**src/rtl/sync_decoder.sv**
```systemverilog
// -----------------------------------------------------------------------------
// sync_decoder
// Recovers display timing from free-running VGA-style HS/VS inputs.
// Line and frame counters restart on the rising edge of each sync, the
// measured line/frame lengths are published, and a small FSM declares lock
// once a complete frame matches the expected geometry. Loss of lock produces
// a single-cycle SYNC_ERR pulse.
// -----------------------------------------------------------------------------
module sync_decoder #(
  parameter logic [9:0] htotal   = 10'd800,
  parameter logic [9:0] hstart   = 10'd144,
  parameter logic [9:0] hdisplay = 10'd640,
  parameter logic [9:0] vtotal   = 10'd525,
  parameter logic [9:0] vstart   = 10'd35,
  parameter logic [9:0] vdisplay = 10'd480
) (
  input  logic       CLK,
  input  logic       RST_N,
  input  logic       VGA_HS,
  input  logic       VGA_VS,
  output logic [9:0] HCOUNT,
  output logic [9:0] VCOUNT,
  output logic       DE,
  output logic       LOCKED,
  output logic       SYNC_ERR,
  output logic [9:0] HTOTAL,
  output logic [9:0] VTOTAL
);

  typedef enum logic [1:0] {
    ST_SEARCH  = 2'd0,
    ST_MEASURE = 2'd1,
    ST_LOCKED  = 2'd2
  } state_t;

  // End of the active window, one bit wider so hstart+hdisplay cannot wrap.
  localparam logic [10:0] HEND = {1'b0, hstart} + {1'b0, hdisplay};
  localparam logic [10:0] VEND = {1'b0, vstart} + {1'b0, vdisplay};
  localparam logic [9:0]  CNT_MAX = 10'd1023;

  state_t     r_state;
  logic       r_hs_q;
  logic       r_vs_q;
  logic [9:0] r_lcnt;
  logic [9:0] r_vcnt;
  logic [9:0] r_htotal;
  logic [9:0] r_vtotal;
  logic       r_ferr;
  logic       r_sync_err;

  logic       w_hrise;
  logic       w_vrise;
  logic [9:0] w_lcnt_inc;
  logic [9:0] w_vcnt_inc;
  logic       w_lcnt_sat;
  logic       w_vcnt_sat;
  logic       w_line_err;
  logic       w_frame_bad;
  logic       w_h_active;
  logic       w_v_active;
  logic       w_locked;

  // A wide sync pulse yields only one edge; a stuck-high sync yields none.
  assign w_hrise = VGA_HS & ~r_hs_q;
  assign w_vrise = VGA_VS & ~r_vs_q;

  assign w_lcnt_inc = r_lcnt + 10'd1;
  assign w_vcnt_inc = r_vcnt + 10'd1;
  assign w_lcnt_sat = (r_lcnt == CNT_MAX);
  assign w_vcnt_sat = (r_vcnt == CNT_MAX);

  // A line is bad if it ended with the wrong length or never ended at all.
  assign w_line_err  = (w_hrise & (w_lcnt_inc != htotal)) | w_lcnt_sat;
  assign w_frame_bad = w_vrise & (w_vcnt_inc != vtotal);

  assign w_h_active = (r_lcnt >= hstart) && ({1'b0, r_lcnt} < HEND);
  assign w_v_active = (r_vcnt >= vstart) && ({1'b0, r_vcnt} < VEND);
  assign w_locked   = (r_state == ST_LOCKED);

  assign HCOUNT   = r_lcnt - hstart;
  assign VCOUNT   = r_vcnt - vstart;
  assign DE       = w_locked & w_h_active & w_v_active;
  assign LOCKED   = w_locked;
  assign SYNC_ERR = r_sync_err;
  assign HTOTAL   = r_htotal;
  assign VTOTAL   = r_vtotal;

  // Delayed copies of the sync inputs for edge detection.
  always_ff @(posedge CLK or negedge RST_N) begin
    if (!RST_N) begin
      r_hs_q <= 1'b0;
      r_vs_q <= 1'b0;
    end else begin
      r_hs_q <= VGA_HS;
      r_vs_q <= VGA_VS;
    end
  end

  // Line counter: restarts on HS edge, captures line length, saturates.
  always_ff @(posedge CLK or negedge RST_N) begin
    if (!RST_N) begin
      r_lcnt   <= 10'd0;
      r_htotal <= 10'd0;
    end else if (w_hrise) begin
      r_lcnt   <= 10'd0;
      r_htotal <= w_lcnt_inc;
    end else if (!w_lcnt_sat) begin
      r_lcnt   <= w_lcnt_inc;
    end else begin
      r_lcnt   <= r_lcnt;
    end
  end

  // Frame counter: restarts on VS edge (wins over HS), counts lines, saturates.
  always_ff @(posedge CLK or negedge RST_N) begin
    if (!RST_N) begin
      r_vcnt   <= 10'd0;
      r_vtotal <= 10'd0;
    end else if (w_vrise) begin
      r_vcnt   <= 10'd0;
      r_vtotal <= w_vcnt_inc;
    end else if (w_hrise && !w_vcnt_sat) begin
      r_vcnt   <= w_vcnt_inc;
    end else begin
      r_vcnt   <= r_vcnt;
    end
  end

  // Lock FSM with frame-error flag and one-cycle loss-of-lock pulse.
  always_ff @(posedge CLK or negedge RST_N) begin
    if (!RST_N) begin
      r_state    <= ST_SEARCH;
      r_ferr     <= 1'b0;
      r_sync_err <= 1'b0;
    end else begin
      r_sync_err <= 1'b0;
      case (r_state)
        ST_SEARCH: begin
          if (w_vrise) begin
            r_state <= ST_MEASURE;
            r_ferr  <= 1'b0;
          end
        end
        ST_MEASURE: begin
          if (w_vrise) begin
            // The line closing this frame counts toward the frame as well.
            if (!r_ferr && !w_line_err && !w_frame_bad) begin
              r_state <= ST_LOCKED;
            end
            r_ferr <= 1'b0;
          end else if (w_line_err) begin
            r_ferr <= 1'b1;
          end
        end
        ST_LOCKED: begin
          if (w_line_err || w_frame_bad) begin
            r_state    <= ST_SEARCH;
            r_ferr     <= w_line_err;
            r_sync_err <= 1'b1;
          end
        end
        default: begin
          r_state <= ST_SEARCH;
          r_ferr  <= 1'b0;
        end
      endcase
    end
  end

endmodule

```
**config.mk**
```make
export PLATFORM = ihp-sg13g2
export DESIGN_NAME = sync_decoder
export DESIGN_NICKNAME = d
export VERILOG_FILES = /design/src/rtl/sync_decoder.sv
export SDC_FILE = /design/constraint.sdc
export NUM_CORES = 1
export LEC_CHECK = 0
export ABC_AREA = 1
export BUFFER_PORTS_ARGS = -buffer_cell sg13g2_buf_2
export CAP_MARGIN = 20
export CELL_PAD_IN_SITES_DETAIL_PLACEMENT = 0
export CELL_PAD_IN_SITES_GLOBAL_PLACEMENT = 2
export CORE_AREA = 20 20 126 129
export DETAILED_ROUTE_END_ITERATION = 8
export DIE_AREA = 0 0 146 149
export PLACE_DENSITY = 0.89
export SLEW_MARGIN = 15
export SYNTH_ARGS = -nofsm -noshare
export SYNTH_HDL_FRONTEND = slang
export SYNTH_SLANG_ARGS = --single-unit
```
**constraint.sdc**
```tcl
create_clock -name CLK -period 2.7 [get_ports CLK]
set_clock_uncertainty 0.15 [all_clocks]
set_input_delay 0.54 -clock CLK [delete_from_list [all_inputs] [get_ports CLK]]
set_output_delay 0.54 -clock CLK [all_outputs]
set_load 0.005 [all_outputs]
```
==> impl_metrics.json, run 1 <==
{
  "status": "complete, no violations",
  "vias": 1902,
  "dieArea_um2": 21800,
  "synthTopCellsByCount": "46 x dfrbpq_1, 36 x inv_1, 34 x a21oi_1, 32 x nor2_1, 28 x nand2_1",
  "rows": 28,
  "grt_usage_pct": 5.21,
  "whs_endpoint": "VTOTAL[9]",
  "worstMarginPinSlew_ps": 302,
  "cts_sinks": 46,
  "slew_violations": 0,
  "antenna_found_initial": 0,
  "power.density_nw_per_um2": 337,
  "dp_hpwl_um": 6280,
  "drv_fanout": 0,
  "arrival_ps": 1450,
  "die_h_um": 149,
  "routedWlPerCell_um": 23.6,
  "required_ps": 2010,
  "start_kind": "register",
  "drc_errors": 0,
  "timing.final.crit_share_pct": 79.2,
  "cts_resized": 0,
  "metal3WireLength_um": 3640,
  "syn_area_um2": 4260,
  "cts-root-buf": "buf_4",
  "rr_worst_depth": 10,
  "drv_cap": 0,
  "r2r_slack_ps": 900,
  "synthTopCellsByArea": "dfrbpq_1 53%, a21oi_1 7.2%, nor2_1 5.4%",
  "syn_nets": 279,
  "period_needed_ps": 2140,
  "hold_start": "VTOTAL[9]",
  "drt-pass1-iter-count": 4,
  "yosysWarnings": 1,
  "overflow": 0,
  "synth.top_cell.area_share_pct": 52.9,
  "start_util_pct": 38.1,
  "core_um2": 11200,
  "synth.yosys.seq_area_share_pct": 52.9,
  "vias_per_cell": 5.64,
  "path_max_fanout": 7,
  "crit_type": "reg2out",
  "ant_nets": 0,
  "avgSynthCellArea_um2": 15.5,
  "cts.path.max_buffers": 2,
  "wl_metal4_um": 37,
  "maxSlewHeadroom_pct": 88.0,
  "ir_worst_vdd_mv": 5.85,
  "rsz0062_at_grt": "no",
  "hold_class": "reg2reg",
  "wl_um": 7940,
  "power_leakage_nw": 412,
  "grt_max_degree": 9,
  "fin_setup_tns_ps": 0,
  "h-tree-depth": 3,
  "grt_first_pass_wirelength_um": 12600,
  "die_w_um": 146,
  "port_buffers": 46,
  "regToRegEndpoint": "r_vcnt[2]",
  "dominantRegCellSynth": "dfrbpq_1",
  "yosysTopAreaCell": "dfrbpq_1",
  "syn_to_final_growth_pct": 13.6,
  "tap_cells": 0,
  "power_mw": 1.63,
  "cts_tree": "built",
  "whs_path_depth": 2,
  "gp_congestion": 0.494,
  "synth.distinct_cells": 22,
  "highest_layer": "Metal4",
  "numCtsBuffers": 9,
  "hold_buffers": 0,
  "grt_pass1_vias": 2030,
  "r2r-start": "r_vcnt[0]",
  "final-setup-viol-count": 0,
  "fmax_mhz": 468,
  "synth_cells": 275,
  "whs_ps": 148,
  "io_pins": 47,
  "first_iter_violations": 63,
  "clk_latency_ps": 230,
  "drive_gt1_share_pct": 20.2,
  "antenna_cells": 0,
  "path_clk_slew_ps": 50,
  "final_nets": 341,
  "synth_most_common_cell": "dfrbpq_1",
  "critPathCaptureType": "output port",
  "cts_setup_buffers": 0,
  "finalHoldViolCount": 0,
  "ys_seq_elements": 46,
  "wl_metal2_um": 4260
}
-- cells by family (layout without fill, tap and decap cells) --
logic type | count (synthesis) | in the layout | share of synthesized area, %
AOI/OAI and AO/OA | 53 | 53 | 11.4
xor gates and xnor gates | 13 | 13 | 4.43
buffers and inverters | 48 | 110 | 7.02
DFF | 46 | 46 | 52.9
muxes | 6 | 6 | 2.55
and+or+nand+nor | 109 | 109 | 21.7
-- where the power goes --
part	switching (mW)	internal [mW]
clock network	0.153	0.125
registers	0.0425	1.05
logic	0.135	0.130
total	0.330	1.30
-- placed cells by master, fill, tap and decap left out --
cell      instances
inv_2             1
buf_4             9
nand2_2           5
nor2b_1           7
a21oi_1          34
nor2_1           32
nand2b_1          7
mux2_1            6
nand3_1          14
o21ai_1          18
a21oi_2           1
buf_1            16
nand2_1          28
nor3_2            3
nor3_1            3
nor2_2            3
and2_1            2
inv_1            38
buf_2            46
dfrbpq_1         46
xor2_1            2
xnor2_1          11
nand4_1           5
-- registers in the layout (all words and copies together), names as in the netlist --
name and count:
r_hs_q 1, HTOTAL 10, r_vs_q 1, r_state 2, SYNC_ERR 1, r_vcnt 10, VTOTAL 10, r_ferr 1
r_lcnt 10
-- routing by layer --
metal   GRT usage [%]  vias up
Metal4              0        0
Metal3           8.40       10
Metal2           13.1      848
Metal1              -     1044
Metal5              0        -
-- how the worst max path moves through the flow --
| stage | startpoint | end | slack, ps |
|---|---|---|---|
| global route | r_vcnt[0] | DE | 340 |
| finish | r_vcnt[0] | DE | 560 |
| CTS | r_vcnt[0] | DE | 550 |
| detailed placement | r_vcnt[0] | DE | 830 |
| floorplan | r_vcnt[0] | DE | 1100 |
| global placement | r_vcnt[0] | VCOUNT[9] | 840 |
-- cell type report --
cell class / instances / area [µm²]
fill: 710 / 6340
sequential: 46 / 2250
multi-input combinational: 181 / 1710
timing repair buffer: 62 / 533
inverter: 37 / 203
clock buffer: 9 / 131
clock inverter: 2 / 10.9
-- metrics by stage --
stage          cells  instance area [µm²]  util, %  setup slack (ps)
2_1_floorplan    275                 4260        -              1100
3_5_place_dp     326                 4700     42.0               829
6_report         337                 4840     43.3               562
4_1_cts          337                 4840     43.3               551
3_3_place_gp     326                 4700     42.0               844
5_1_grt          337                 4840     43.3               343
-- critical path, stage by stage (launching register included) --
cell	delay, ps
dfrbpq_1	240
nand2_2	70
nand2_1	130
nor3_1	230
nand2_1	120
o21ai_1	130
nand4_1	110
a21oi_1	90
buf_2	100
No activity file was read; power rests on OpenSTA's default activity.
==> inputs of run 2 (changes only) <==
--- a/config.mk
+++ b/config.mk
@@ -10,10 +10,10 @@
 export CAP_MARGIN = 20
 export CELL_PAD_IN_SITES_DETAIL_PLACEMENT = 0
 export CELL_PAD_IN_SITES_GLOBAL_PLACEMENT = 2
-export CORE_AREA = 20 20 126 129
+export CORE_AREA = 20 20 130 133
 export DETAILED_ROUTE_END_ITERATION = 8
-export DIE_AREA = 0 0 146 149
-export PLACE_DENSITY = 0.89
+export DIE_AREA = 0 0 150 153
+export PLACE_DENSITY = 0.83
 export SLEW_MARGIN = 15
 export SYNTH_ARGS = -nofsm -noshare
 export SYNTH_HDL_FRONTEND = slang
==> constraint.sdc (replaced) <==
create_clock -name CLK -period 2.13 [get_ports CLK]
set_clock_uncertainty 0.15 [all_clocks]
set_input_delay 0.426 -clock CLK [delete_from_list [all_inputs] [get_ports CLK]]
set_output_delay 0.426 -clock CLK [all_outputs]
set_load 0.005 [all_outputs]
==> impl_metrics.json, run 2 (same netlist as run 1, synthesis figures left out) <==
{
  "grt_pass1_vias": 2041,
  "gp_congestion": 0.503,
  "grt_first_pass_wirelength_um": 12700,
  "vias_per_cell": 5.62,
  "core_um2": 12000,
  "drv_cap": 0,
  "pre_cts_ws_ps": 347,
  "io_pins": 47,
  "ir_worst_vdd_mv": 3.27,
  "final-setup-viol-count": 0,
  "overflow": 0,
  "worstMarginPinSlew_ps": 279,
  "rows": 29,
  "drv_fanout": 0,
  "p_switching_mw": 0.419,
  "drt-pass1-iter-count": 4,
  "cts.path.max_buffers": 2,
  "drc_errors": 0,
  "hold_buffers": 0,
  "path_max_fanout": 7,
  "tap_cells": 0,
  "metal3WireLength_um": 3710,
  "cts_sinks": 46,
  "pwr-share-comb_pct": 16.2,
  "wl_um": 7940,
  "die_h_um": 153,
  "fin_ws_ps": 220,
  "timing.final.crit_share_pct": 89.7,
  "drive_gt1_share_pct": 20.4,
  "power_mw": 2.07,
  "port_buffers": 46,
  "critPathCaptureType": "output port",
  "wl_metal4_um": 42,
  "seq_power_share_pct": 66.7,
  "syn_to_final_growth_pct": 13.9,
  "start_kind": "register",
  "status": "complete, no violations",
  "die_w_um": 150,
  "dp_hpwl_um": 6180,
  "wl_metal2_um": 4180,
  "vias": 1900,
  "required_ps": 1550,
  "clk_latency_ps": 230,
  "power.density_nw_per_um2": 426,
  "grt_max_degree": 9,
  "grt_usage_pct": 4.93,
  "final_nets": 342,
  "rsz0062_at_grt": "no",
  "fin_setup_tns_ps": 0,
  "first_iter_violations": 53,
  "final_cell_mix": "46 x dfrbpq_1, 46 x buf_2, 38 x inv_1",
  "switching_share_pct": 20.3,
  "power.internal_mw": 1.65,
  "period_needed_ps": 1910,
  "path_clk_slew_ps": 50,
  "routedWlPerCell_um": 23.5,
  "cts-root-buf": "buf_4",
  "maxSlewHeadroom_pct": 88.9,
  "crit_type": "reg2out",
  "power_leakage_nw": 462,
  "antenna_cells": 0,
  "h-tree-depth": 3,
  "numCtsBuffers": 9,
  "antenna_found_initial": 0,
  "start_util_pct": 35.5,
  "cts_tree": "built",
  "finalHoldViolCount": 0,
  "ant_nets": 0,
  "fmax_mhz": 524,
  "hold_class": "in2reg",
  "dieArea_um2": 23000,
  "slew_violations": 0,
  "arrival_ps": 1330,
  "power_frac_clock_pct": 17.1
}
run 2: cell types whose count changed in the layout (fill, tap and decap cells not counted):
| cell | previous run | this run |
|---|---|---|
| buf_1 | 16 | 17 |
| nor3_1 | 3 | 2 |
| nor3_2 | 3 | 4 |
run 2: repair_timing:
action | 4_1_cts | 5_1_grt
endpoints found under the hold margin | 0 | 0
endpoints found under the setup margin | 0 | 3
gates resized for setup | 0 | 1
setup buffers | 0 | 0
run 2: power by group through the flow:
stage / logic [mW] / clock network [mW] / registers (mW)
3_3_place_gp: 0.348 / 0 / 1.39
5_1_grt: 0.384 / 0.399 / 1.39
6_report: 0.336 / 0.353 / 1.38
4_1_cts: 0.348 / 0.367 / 1.38
3_5_place_dp: 0.346 / 0 / 1.39
2_1_floorplan: 0.201 / 0 / 1.39
run 2: routing by layer:
metal   track usage, %  share of wire (%)  vias up
Metal5               0                  0        -
Metal4               0               0.53        0
Metal3            8.19                 47        4
Metal2            11.9                 53      858
Metal1               -                  -     1038
run 2: path summary, 6_finish.rpt:
| kind | start | depth (start not counted) | slack [ps] | endpoint |
|---|---|---|---|---|
| max | r_vcnt[0] | 8 | 220 | DE |
| max reg2reg | r_vcnt[0] | 12 | 390 | r_state[1] |
| min reg2reg | HTOTAL[8] | 2 | 140 | HTOTAL[8] |
| min | VGA_VS | 1 | 140 | r_vs_q |
| min in group asynchronous | RST_N | 1 | 270 | HTOTAL[7] |
| max in group asynchronous | RST_N | 3 | 1020 | r_vcnt[9] |
run 2: worst max-delay path, stage by stage (launching register included):
cell and delay [ps]:
dfrbpq_1 240, nand2_2 70, nand2_1 130, nor3_2 160, nand2_1 110, o21ai_1 110
nand4_1 110, a21oi_1 90, buf_2 90
run 2: cell type report:
| cell class | instances | area (µm²) |
|---|---|---|
| clock buffer | 9 | 131 |
| clock inverter | 2 | 10.9 |
| multi-input combinational | 181 | 1720 |
| fill | 782 | 7140 |
| sequential | 46 | 2250 |
| timing repair buffer | 63 | 541 |
| inverter | 37 | 203 |
run 2: per-stage QoR:
step | util [%] | instance area (µm²) | cells | hold WS, ps
final | 40.5 | 4860 | 338 | 138
after global routing | 40.5 | 4860 | 338 | 114
after CTS | 40.4 | 4850 | 338 | 127
after detailed placement | 39.2 | 4710 | 327 | 133
after global placement | 39.2 | 4710 | 327 | 129
after floorplan | - | 4260 | 275 | 114
==> inputs of run 3 (changes only) <==
--- a/config.mk
+++ b/config.mk
@@ -5,14 +5,13 @@
 export SDC_FILE = /design/constraint.sdc
 export NUM_CORES = 1
 export LEC_CHECK = 0
-export ABC_AREA = 1
 export BUFFER_PORTS_ARGS = -buffer_cell sg13g2_buf_2
 export CAP_MARGIN = 20
 export CELL_PAD_IN_SITES_DETAIL_PLACEMENT = 0
 export CELL_PAD_IN_SITES_GLOBAL_PLACEMENT = 2
-export CORE_AREA = 20 20 130 133
+export CORE_AREA = 20 20 147 118
 export DETAILED_ROUTE_END_ITERATION = 8
-export DIE_AREA = 0 0 150 153
+export DIE_AREA = 0 0 167 138
 export PLACE_DENSITY = 0.83
 export SLEW_MARGIN = 15
 export SYNTH_ARGS = -nofsm -noshare
==> constraint.sdc (replaced) <==
create_clock -name CLK -period 2.13 [get_ports CLK]
set_clock_uncertainty 0.15 [all_clocks]
set_input_delay 0.3195 -clock CLK [delete_from_list [all_inputs] [get_ports CLK]]
set_output_delay 0.3195 -clock CLK [all_outputs]
set_load 0.005 [all_outputs]
==> impl_metrics.json, run 3 <==
{
  "critPathMaxStageDelay_ps": 270,
  "cp-startpoint": "r_vcnt[0]",
  "die_w_um": 167,
  "ys_seq_elements": 46,
  "final_area_um2": 4860,
  "grt_first_pass_wirelength_um": 12400,
  "rsz0062_at_grt": "no",
  "dieArea_um2": 23000,
  "dominantRegCellSynth": "dfrbpq_1",
  "gp_congestion": 0.489,
  "synth_most_common_cell": "dfrbpq_1",
  "ir_worst_vdd_mv": 3.96,
  "cp_num_buf_inv": 1,
  "power.density_nw_per_um2": 402,
  "arrival_ps": 1420,
  "routedWlPerCell_um": 25.1,
  "start_util_pct": 36.4,
  "grt_max_degree": 9,
  "dp_hpwl_um": 6240,
  "synth_cells": 258,
  "final_nets": 319,
  "cts-root-buf": "buf_4",
  "port_buffers": 46,
  "cts_resized": 0,
  "metal3WireLength_um": 3710,
  "dpl-instance-area_um2": 4720,
  "timing.final.crit_share_pct": 88.7,
  "synthTopCellsByCount": "46 x dfrbpq_1, 30 x nand2_1, 28 x o21ai_1, 27 x xnor2_1, 20 x nor2_1",
  "numCtsBuffers": 9,
  "drive_gt1_share_pct": 18.4,
  "ant_nets": 0,
  "drv_cap": 0,
  "fin_setup_tns_ps": 0,
  "path_max_fanout": 8,
  "fin_ws_ps": 240,
  "status": "complete, no violations",
  "final_cell_mix": "46 x dfrbpq_1, 46 x buf_2, 30 x nand2_1",
  "grt_pass1_vias": 1988,
  "drc_errors": 0,
  "hold_class": "in2reg",
  "die_h_um": 138,
  "wl_metal4_um": 21,
  "wl_um": 7900,
  "drv_fanout": 0,
  "dp.cells": 304,
  "syn_nets": 262,
  "final-setup-viol-count": 0,
  "first_iter_violations": 66,
  "finalHoldViolCount": 0,
  "cp_slowest_cell": "dfrbpq_1",
  "vias_per_cell": 5.87,
  "power_mw": 1.95,
  "core_um2": 12000,
  "crit_type": "reg2out",
  "fillCellCount": 794,
  "cts_tree": "built",
  "required_ps": 1660,
  "rows": 25,
  "critPathCaptureType": "output port",
  "start_kind": "register",
  "tap_cells": 0,
  "cts.path.max_buffers": 2,
  "worstMarginPinSlew_ps": 336,
  "yosysTopAreaCell": "dfrbpq_1",
  "grt_usage_pct": 4.75,
  "path_cells": "and2_1 -> nor4_2 -> o21ai_1 -> a22oi_1 -> nor4_1 -> buf_2",
  "instances_no_fill": 315,
  "yosysWarnings": 1,
  "avgSynthCellArea_um2": 16.9,
  "wl_metal2_um": 4170,
  "cts_sinks": 46,
  "drt-pass1-iter-count": 4,
  "synth.yosys.seq_area_share_pct": 51.7,
  "r2r-start": "r_lcnt[0]",
  "hold_buffers": 0,
  "io_pins": 47,
  "h-tree-depth": 3,
  "hold_start": "VGA_HS",
  "syn_to_final_growth_pct": 11.6,
  "antenna_found_initial": 0,
  "overflow": 0,
  "vias": 1850,
  "cts_setup_buffers": 0,
  "cp_top_family": "simple AND/OR/NAND/NOR gates",
  "synthTopCellsByArea": "dfrbpq_1 52%, xnor2_1 9.0%, o21ai_1 5.8%",
  "pre_cts_ws_ps": 486,
  "synth.top_cell.area_share_pct": 51.7,
  "slew_violations": 0,
  "maxSlewHeadroom_pct": 86.6,
  "period_needed_ps": 1890,
  "synth.distinct_cells": 27,
  "path_clk_slew_ps": 40,
  "power_leakage_nw": 455,
  "antenna_cells": 0,
  "syn_area_um2": 4360,
  "fmax_mhz": 529,
  "clk_latency_ps": 230
}
run 3: changes by cell type after synthesis, moves of 9 or more:
cell | before | now
a21oi_1 | 34 | 11
nand3_1 | 14 | 5
nor3_1 | 3 | 13
inv_1 | 36 | 9
nor2_1 | 32 | 20
o21ai_1 | 18 | 28
xnor2_1 | 11 | 27
run 3: report_power, final:
group	internal, mW	switching (mW)
Combinational	0.126	0.122
Clock	0.158	0.185
Sequential	1.31	0.0559
Total	1.59	0.364
run 3: final timing paths:
check	slack (ps)	endpoint	depth (start not counted)
worst max-delay path	240	DE	6
worst min-delay path	40	r_hs_q	1
worst max register to register	550	r_lcnt[0]	5
worst min register to register	130	VTOTAL[2]	2
max in group asynchronous	1100	r_vcnt[0]	3
min in group asynchronous	140	VTOTAL[2]	1
run 3: logic make-up (layout without fill, tap and decap cells):
kind of cell	count (synthesis)	count (layout)	synth area share, %
simple gates	103	103	21.1
flops	46	46	51.7
compound gates	42	42	9.03
xor+xnor	34	34	11.3
buf+inv	31	88	6.00
mux	2	2	0.833
run 3: per-stage QoR:
| stage | hold slack [ps] | utilization (%) |
|---|---|---|
| 4_1_cts | 26.1 | 40.6 |
| 3_3_place_gp | 122 | 39.4 |
| 2_1_floorplan | 120 | - |
| 5_1_grt | 14.1 | 40.6 |
| 6_report | 36.3 | 40.6 |
| 3_5_place_dp | 125 | 39.4 |
run 3: area by class of cell:
class	instances	area, µm²	share of cell area (%)
Inverter	9	49.0	1.01
Clock inverter	2	10.9	0.224
Multi-Input combinational cell	181	1840	37.9
Timing Repair Buffer	68	577	11.9
Sequential cell	46	2250	46.3
Clock buffer	9	131	2.69
run 3: layer usage:
metal	vias up	GRT usage, %	part of all wire (%)
Metal2	841	11.2	53
Metal5	-	0	0
Metal4	0	0	0.27
Metal1	1006	-	-
Metal3	3	8.17	47
